`src/rtl/seg_display_scanner.sv`:
```
// Time-multiplexed scanner for a 5-digit common-anode seven-segment display.
// Glyphs go through a shadow bank and are committed to the live bank only at frame boundaries.
module seg_display_scanner #(
    parameter int CLK_DIV      = 50000,
    parameter int BLANK_CYCLES = 2
) (
    input  logic       i_clk,
    input  logic       i_rst,
    input  logic       i_enable,
    input  logic       i_update,
    input  logic [6:0] i_seg_first,
    input  logic [6:0] i_seg_second,
    input  logic [6:0] i_seg_third,
    input  logic [6:0] i_seg_fourth,
    input  logic [6:0] i_seg_fifth,
    output logic [6:0] o_seg,
    output logic [4:0] o_an,
    output logic       o_frame_done,
    output logic       o_pending
);
    localparam int NUM_DIGITS = 5;
    localparam int DW = (CLK_DIV > 1) ? $clog2(CLK_DIV) : 1;
    localparam logic [DW-1:0] DIV_LAST = DW'(CLK_DIV - 1);
    localparam logic [2:0] IDX_LAST = 3'(NUM_DIGITS - 1);

    logic [DW-1:0]                 div_cnt;
    logic [2:0]                    idx;
    logic [NUM_DIGITS-1:0][6:0]    seg_in, shadow, live;
    logic                          pending;
    logic                          slot_end, boundary, commit_now, idx_bad, in_guard;

    assign seg_in     = {i_seg_fifth, i_seg_fourth, i_seg_third, i_seg_second, i_seg_first};
    assign idx_bad    = (idx > IDX_LAST);
    assign slot_end   = (div_cnt == DIV_LAST);
    assign boundary   = i_enable && slot_end && (idx == IDX_LAST);
    // Disabling acts like a frame boundary for the banks: anything waiting lands in live.
    assign commit_now = !i_enable || boundary;
    assign o_pending  = pending;

    generate
        if (BLANK_CYCLES > 0) begin : g_guard
            localparam logic [DW-1:0] BLANK_W = DW'(BLANK_CYCLES);
            assign in_guard = (div_cnt < BLANK_W);
        end else begin : g_no_guard
            assign in_guard = 1'b0;
        end
    endgenerate

    always_ff @(posedge i_clk) begin
        if (i_rst) begin
            div_cnt <= '0;
            idx     <= '0;
        end else if (!i_enable || idx_bad) begin
            div_cnt <= '0;
            idx     <= '0;
        end else if (slot_end) begin
            div_cnt <= '0;
            idx     <= (idx == IDX_LAST) ? 3'd0 : idx + 3'd1;
        end else begin
            div_cnt <= div_cnt + DW'(1);
        end
    end

    always_ff @(posedge i_clk) begin
        if (i_rst) begin
            o_seg        <= 7'h7f;
            o_an         <= 5'h1f;
            o_frame_done <= 1'b0;
        end else begin
            o_frame_done <= boundary;
            if (!i_enable || idx_bad || in_guard) begin
                o_seg <= 7'h7f;
                o_an  <= 5'h1f;
            end else begin
                o_seg <= live[idx];
                o_an  <= ~(5'b00001 << idx);
            end
        end
    end

    always_ff @(posedge i_clk) begin
        if (i_rst) begin
            shadow  <= '1;
            live    <= '1;
            pending <= 1'b0;
        end else begin
            if (i_update)
                shadow <= seg_in;
            if (commit_now) begin
                // A strobe in the commit cycle bypasses the shadow bank.
                if (i_update)
                    live <= seg_in;
                else if (pending)
                    live <= shadow;
                pending <= 1'b0;
            end else if (i_update) begin
                pending <= 1'b1;
            end
        end
    end
endmodule

```
`config.mk`:
```
export PLATFORM = ihp-sg13g2
export DESIGN_NAME = seg_display_scanner
export DESIGN_NICKNAME = d
export VERILOG_FILES = /design/src/rtl/seg_display_scanner.sv
export SDC_FILE = /design/constraint.sdc
export NUM_CORES = 1
export LEC_CHECK = 0
export BUFFER_PORTS_ARGS = -buffer_cell sg13g2_buf_4
export CORE_MARGIN = 17
export CORE_UTILIZATION = 36
export CTS_BUF_LIST = sg13g2_buf_8
export CTS_CLUSTER_SIZE = 7
export DETAILED_ROUTE_END_ITERATION = 6
export PLACE_DENSITY = 0.51
export SKIP_CTS_REPAIR_TIMING = 1
export SYNTH_ARGS = -nofsm -noshare
export SYNTH_HDL_FRONTEND = slang
export SYNTH_SLANG_ARGS = --single-unit
```
`constraint.sdc`:
```
create_clock -name i_clk -period 3.35 [get_ports i_clk]
set_clock_uncertainty 0.15 [all_clocks]
set_input_delay 0.67 -clock i_clk [delete_from_list [all_inputs] [get_ports i_clk]]
set_output_delay 0.67 -clock i_clk [all_outputs]
set_load 0.01 [all_outputs]
```
==> metrics.csv, run 1 <==
stage,metric,value,unit
pwr,intPower,2.07,mW
synth,netlist.top_cell.by_area,dfrbpq_1,
worst_setup_path,worst_ep_arrival_time,1.92,ns
worst_setup_path,cp_num_buf_inv,4,
grt,antenna_found_initial,0,
cts,clock_path_buffers,2,
worst_setup_path,critPathMaxFanout,8,
grt,grt_pass1_wl,21.7,mm
sta,fmax,513,MHz
sta,setup_violations,0,
synth,seq_area_frac_synth,56.9,%
pwr,p_total,2.45,mW
worst_setup_path,required,3.32,ns
grt,overflow,0,
detailed_routing,drt_iter0_markers,81,
sta,slew_viol_final,0,
synth,avgSynthCellArea,23.0,um^2
sta,finalSetupTns,0,ns
cts,cts_root_buffer,buf_8,
worst_setup_path,cpMostUsedCell,buf_1,
die,rows,41,
cells_and_area,finish.instance_area,10600,um^2
sta,tightestPinTransition,0.377,ns
pwr,pwr-share-comb,6.0,%
synth,yosys-top-cells-area,"dfrbpq_1 (57%), mux2_1 (9.4%), or2_2 (5.5%), mux2_2 (5.4%), mux4_1 (3.0%)",
cells_and_area,area_growth,19.3,%
pwr,seqPwrFrac,65.9,%
cts,clk_latency,0.24,ns
pwr,clockPowerShare,28.0,%
die,taps,0,
worst_setup_path,crit_path_start_kind,input port,
pwr,powerDensity,232,nW/um^2
worst_setup_path,critPathCaptureType,register,
worst_setup_path,critPathMaxStageDelay,0.27,ns
detailed_routing,via_count,2910,
placement,dp_hpwl,10.5,mm
die,die_w,191,um
sta,max_slew_margin,85.0,%
synth,synth_top_area_share,56.9,%
sta,hold_viol,0,
placement,gp_congestion,0.467,
synth,yosys_warnings,1,
placement,portBuffers,52,
detailed_routing,ant_nets,0,
grt,grt_max_degree,17,
detailed_routing,drc,0,
run_status,violations,max-fanout violations,
cts,cts_buffers,17,
placement,dp.cells,540,
pwr,netSwitchingFraction,15.5,%
synth,synthFlopType,dfrbpq_1,
die,die-height,191,um
placement,preCtsSetupSlack,1.10,ns
worst_setup_path,crit_start,i_update,
sta,finalCritPeriodShare,58.2,%
cts,htreeDepth,4,
cts,path_clk_slew,0.04,ns
placement,placed_area,10100,um^2
job,max_cap_violations,0,
die,start_util,36.6,%
synth,synth-seq-cells,103,
cells_and_area,fin_cells,566,
die,ioPinCount,53,
die,coreArea,24300,um^2
synth,syn_inst,385,
worst_hold_path,hold_start,div_cnt[0],
pwr,power_switching,379,uW
pwr,p_leak,912,nW
worst_setup_path,path_cells,buf_4 > buf_1 > buf_1 > buf_1 > mux2_2 > or2_2 > mux2_1,
cells_and_area,layout_common_cells,"dfrbpq_1 (103), tiehi (103), buf_4 (52)",
detailed_routing,totalWireLength,13.6,mm
detailed_routing,firstDrtPassIters,4,
detailed_routing,viasPerCell,5.14,
grt,grt_use_total,5.42,%
pwr,ir_drop,0.00333,V
run_status,status,"finished, violations left",
worst_setup_path,path_class,input port to register,
cts,tritoncts,done,
detailed_routing,detail_route.wl_per_cell,24.0,um
worst_setup_path,critPathTopFamily,buffers and inverters,
cells_and_area,diodes,0,
worst_hold_path,hold_path.class,register to register,
synth,ys_types,35,
cts,clock-sinks,103,
sta,fin_ws,1.40,ns
sta,period_minus_slack,1.95,ns
sta,drv_fanout,1,
sta,rsz0062_at_grt,false,
worst_setup_path,crit_slowest_cell,buf_1,
synth,synthesis.area,8870,um^2
cells_and_area,drive_gt1_share,26.0,%
cells_and_area,nNetsFinal,598,
grt,grt_pass1_vias,3248,
worst_setup_path,timing.rr.start,div_cnt[10],
die,die-area,36500,um^2
-- synth_stat cells, drive strengths merged (2+ instances only) --
cell    count
buf        25
xnor2       9
nand2b      2
dfrbpq    103
inv         5
nand2      20
or2        71
mux4        7
nand4       6
nand3       4
and2        5
a22oi       7
mux2       70
a21oi       3
nor3        5
xor2        7
nor2       23
nand3b      2
nor4        6
-- flip-flops by register name (all words and copies together) (netlist names) --
name          cells
div_cnt          16
o_seg             7
idx               3
o_frame_done      1
shadow           35
o_pending         1
live             35
o_an              5
-- area by class of cell --
cell class	instances	area (um^2)
clock inverter	9	49.0
sequential	103	5050
timing repair buffer	79	951
tie	103	748
multi-input combinational	250	3350
fill	1457	13700
inverter	5	32.7
clock buffer	17	401
-- per-stage QoR --
stage,hold slack (ns),util [%]
2_1_floorplan,0.132,-
3_3_place_gp,0.164,41.7
4_1_cts,0.174,43.6
6_report,0.170,43.6
5_1_grt,0.207,43.6
3_5_place_dp,0.163,41.7
-- cell families after synthesis --
kind of cell / share of synthesized area [%]
XOR/XNOR: 2.62
multiplexers: 17.8
AO/OA/AOI/OAI: 1.49
other: 0.0819
AND/OR/NAND/NOR: 15.8
flip-flops: 56.9
buffers and inverters: 5.24
-- power groups by stage --
| stage | Clock, mW | Combinational (mW) | Sequential (mW) |
|---|---|---|---|
| after floorplan | 0 | 0.118 | 1.63 |
| after global placement | 0 | 0.148 | 1.63 |
| after detailed placement | 0 | 0.149 | 1.63 |
| after CTS | 0.710 | 0.150 | 1.62 |
| after global routing | 0.757 | 0.165 | 1.62 |
| final | 0.688 | 0.148 | 1.62 |
-- path summary, 6_finish.rpt --
kind | to | slack [ns] | cells past startpoint
worst min-delay path | div_cnt[0] | 0.17 | 1
worst max-delay path | live[24] | 1.40 | 7
worst min register to register | div_cnt[0] | 0.17 | 1
worst max register to register | live[32] | 1.59 | 6
-- layer usage --
layer	global-route usage, %	wire length, um	up-vias
Metal2	12.9	7210	1235
Metal4	0	82	0
Metal5	0	0	-
Metal1	-	-	1657
Metal3	9.14	6280	18
No activity file was read; power rests on OpenSTA's default activity.
==> run 2, diff against run 1 <==
- PLACE_DENSITY: 0.51 -> 0.53
- clock period: 3.35 -> 1.65 ns (I/O delays scaled with it)
==> metrics.csv, run 2 (synthesized netlist as in run 1, its figures left out) <==
stage,metric,value,unit,change
pwr,power_switching,766,uW,+100%
worst_setup_path,required,1.62,ns,-1.70 ns
worst_setup_path,crit_path_start_kind,register,,
sta,hold_slack,0.167,ns,-0.00364 ns
die,coreArea,24300,um^2,unchanged
cts,tritoncts,done,,
sta,slew_viol_final,0,,unchanged
worst_hold_path,whs_path_depth,1,,unchanged
placement,placed_area,10200,um^2,+0.88%
detailed_routing,firstDrtPassIters,4,,unchanged
worst_setup_path,crit_slowest_cell,or4_2,,
cells_and_area,fin_cells,574,,+1.4%
worst_hold_path,hold_path.class,register to register,,
grt,grt_pass1_wl,22.3,mm,+2.4%
placement,gp_congestion,0.478,,+2.3%
die,start_util,36.6,%,unchanged
placement,dp.cells,548,,+1.5%
cells_and_area,fill_cells,1459,,+0.14%
sta,hold_viol,0,,unchanged
worst_setup_path,path_cells,nand4_1 > buf_1 > or4_2 > nand2_1 > buf_1 > nor2_1,,
sta,period_minus_slack,1.49,ns,
pwr,netSwitchingFraction,15.4,%,-0.091 points
cells_and_area,finish.instance_area,10700,um^2,+0.84%
detailed_routing,ant_nets,0,,unchanged
die,die-area,36500,um^2,unchanged
cells_and_area,diodes,0,,unchanged
grt,grt_use_total,5.52,%,+0.10 points
run_status,violations,max-fanout violations,,
pwr,p_leak,910,nW,-0.26%
grt,grt_max_degree,17,,unchanged
placement,dp_hpwl,10.9,mm,+3.8%
pwr,powerDensity,467,nW/um^2,+100%
die,taps,0,,unchanged
cells_and_area,reg.largest.list,"live: 35 flops, shadow: 35 flops, div_cnt: 16 flops",,
detailed_routing,viasPerCell,5.15,,+0.20%
sta,rsz0062_at_grt,false,,
sta,tightestPinTransition,0.252,ns,-0.125 ns
worst_setup_path,reg2reg_depth,6,,unchanged
pwr,intPower,4.22,mW,+100%
pwr,ir_drop,0.0153,V,+360%
placement,portBuffers,52,,unchanged
pwr,pwr-share-comb,6.2,%,+0.2 points
die,rows,41,,unchanged
worst_setup_path,critPathMaxFanout,8,,unchanged
worst_setup_path,critPathMaxStageDelay,0.29,ns,+0.02 ns
die,die_w,191,um,unchanged
cells_and_area,area_growth,20.3,%,
worst_setup_path,cpMostUsedCell,buf_1,,
detailed_routing,drc,0,,unchanged
detailed_routing,totalWireLength,13.9,mm,+2.2%
cts,clock_path_buffers,2,,unchanged
sta,fmax,670,MHz,
cts,path_clk_slew,0.03,ns,about the same
pwr,seqPwrFrac,65.9,%,about the same
grt,overflow,0,,unchanged
detailed_routing,detail_route.wl_per_cell,24.2,um,+0.79%
cts,cts_buffers,17,,unchanged
cells_and_area,nNetsFinal,606,,+1.3%
job,max_cap_violations,0,,unchanged
grt,grt_pass1_vias,3334,,+2.6%
pwr,clockPowerShare,27.8,%,-0.2 points
cells_and_area,final_util,44.0,%,+0.37 points
detailed_routing,via_count,2957,,+1.6%
sta,setup_violations,0,,unchanged
cts,clock-sinks,103,,unchanged
sta,drv_fanout,1,,unchanged
sta,max_slew_margin,89.9,%,+5.0 points
worst_setup_path,path_class,register to register,,
run_status,status,"finished, violations left",,
cts,cts_root_buffer,buf_8,,
die,die-height,191,um,unchanged
grt,antenna_found_initial,0,,unchanged
cells_and_area,layout_common_cells,"dfrbpq_1 (103), tiehi (103), buf_4 (52)",,
sta,finalSetupTns,0,ns,unchanged
worst_setup_path,critPathCaptureType,register,,
sta,finalCritPeriodShare,90.5,%,
detailed_routing,drt_iter0_markers,81,,unchanged
cts,clk_latency,0.24,ns,about the same
die,ioPinCount,53,,unchanged
cts,htreeDepth,4,,unchanged
cells_and_area,drive_gt1_share,27.2,%,+1.2 points
worst_setup_path,worst_ep_arrival_time,1.46,ns,-0.46 ns
[run 2: cell count changes in the layout (fill, tap and decap cells not counted)]
| cell | delta |
|---|---|
| buf_2 | +8 |
| buf_1 | -1 |
| buf_8 | +1 |
[run 2: worst paths after layout]
| kind | to | slack (ns) | from |
|---|---|---|---|
| setup reg to reg | div_cnt[11] | 0.16 | div_cnt[1] |
| hold / removal | div_cnt[0] | 0.17 | div_cnt[0] |
| setup / recovery | div_cnt[11] | 0.16 | div_cnt[1] |
| hold reg to reg | div_cnt[0] | 0.17 | div_cnt[0] |
[run 2: power by group through the flow]
stage	Combinational [mW]	Clock (mW)	Sequential, mW
after detailed placement	0.311	0	3.32
after CTS	0.313	1.43	3.29
final	0.311	1.39	3.29
after global placement	0.310	0	3.31
after floorplan	0.240	0	3.30
after global routing	0.344	1.52	3.29
[run 2: cell type report]
class                   instances  area [um^2]  area share [%]
flip-flops and latches        103         5050            47.3
clock buffers                  17          401            3.76
multi-input cells             250         3350            31.4
repair buffers                 87         1040            9.75
tie cells                     103          748            7.01
inverters                       5         32.7           0.306
clock inverters                 9         49.0           0.459
[run 2: metal layers]
metal / wire [um] / part of all wire (%) / GRT usage (%) / up-vias
Metal1: - / - / - / 1668
Metal2: 7460 / 54 / 13.3 / 1278
Metal3: 6370 / 46 / 9.18 / 11
Metal4: 46 / 0.33 / 0 / 0
Metal5: 0 / 0 / 0 / -
[run 2: worst max-delay path, delay by kind of cell, from the launching register on]
kind	cells	cell delay [ns]
buf+inv	2	0.35
flops	1	0.23
simple gates	4	0.64
[run 2: through the flow]
stage,worst slack (ns),total power [mW]
3_3_place_gp,0.171,3.62
2_1_floorplan,0.209,3.54
3_5_place_dp,0.154,3.63
4_1_cts,0.149,5.03
5_1_grt,0.0152,5.15
6_report,0.156,4.98
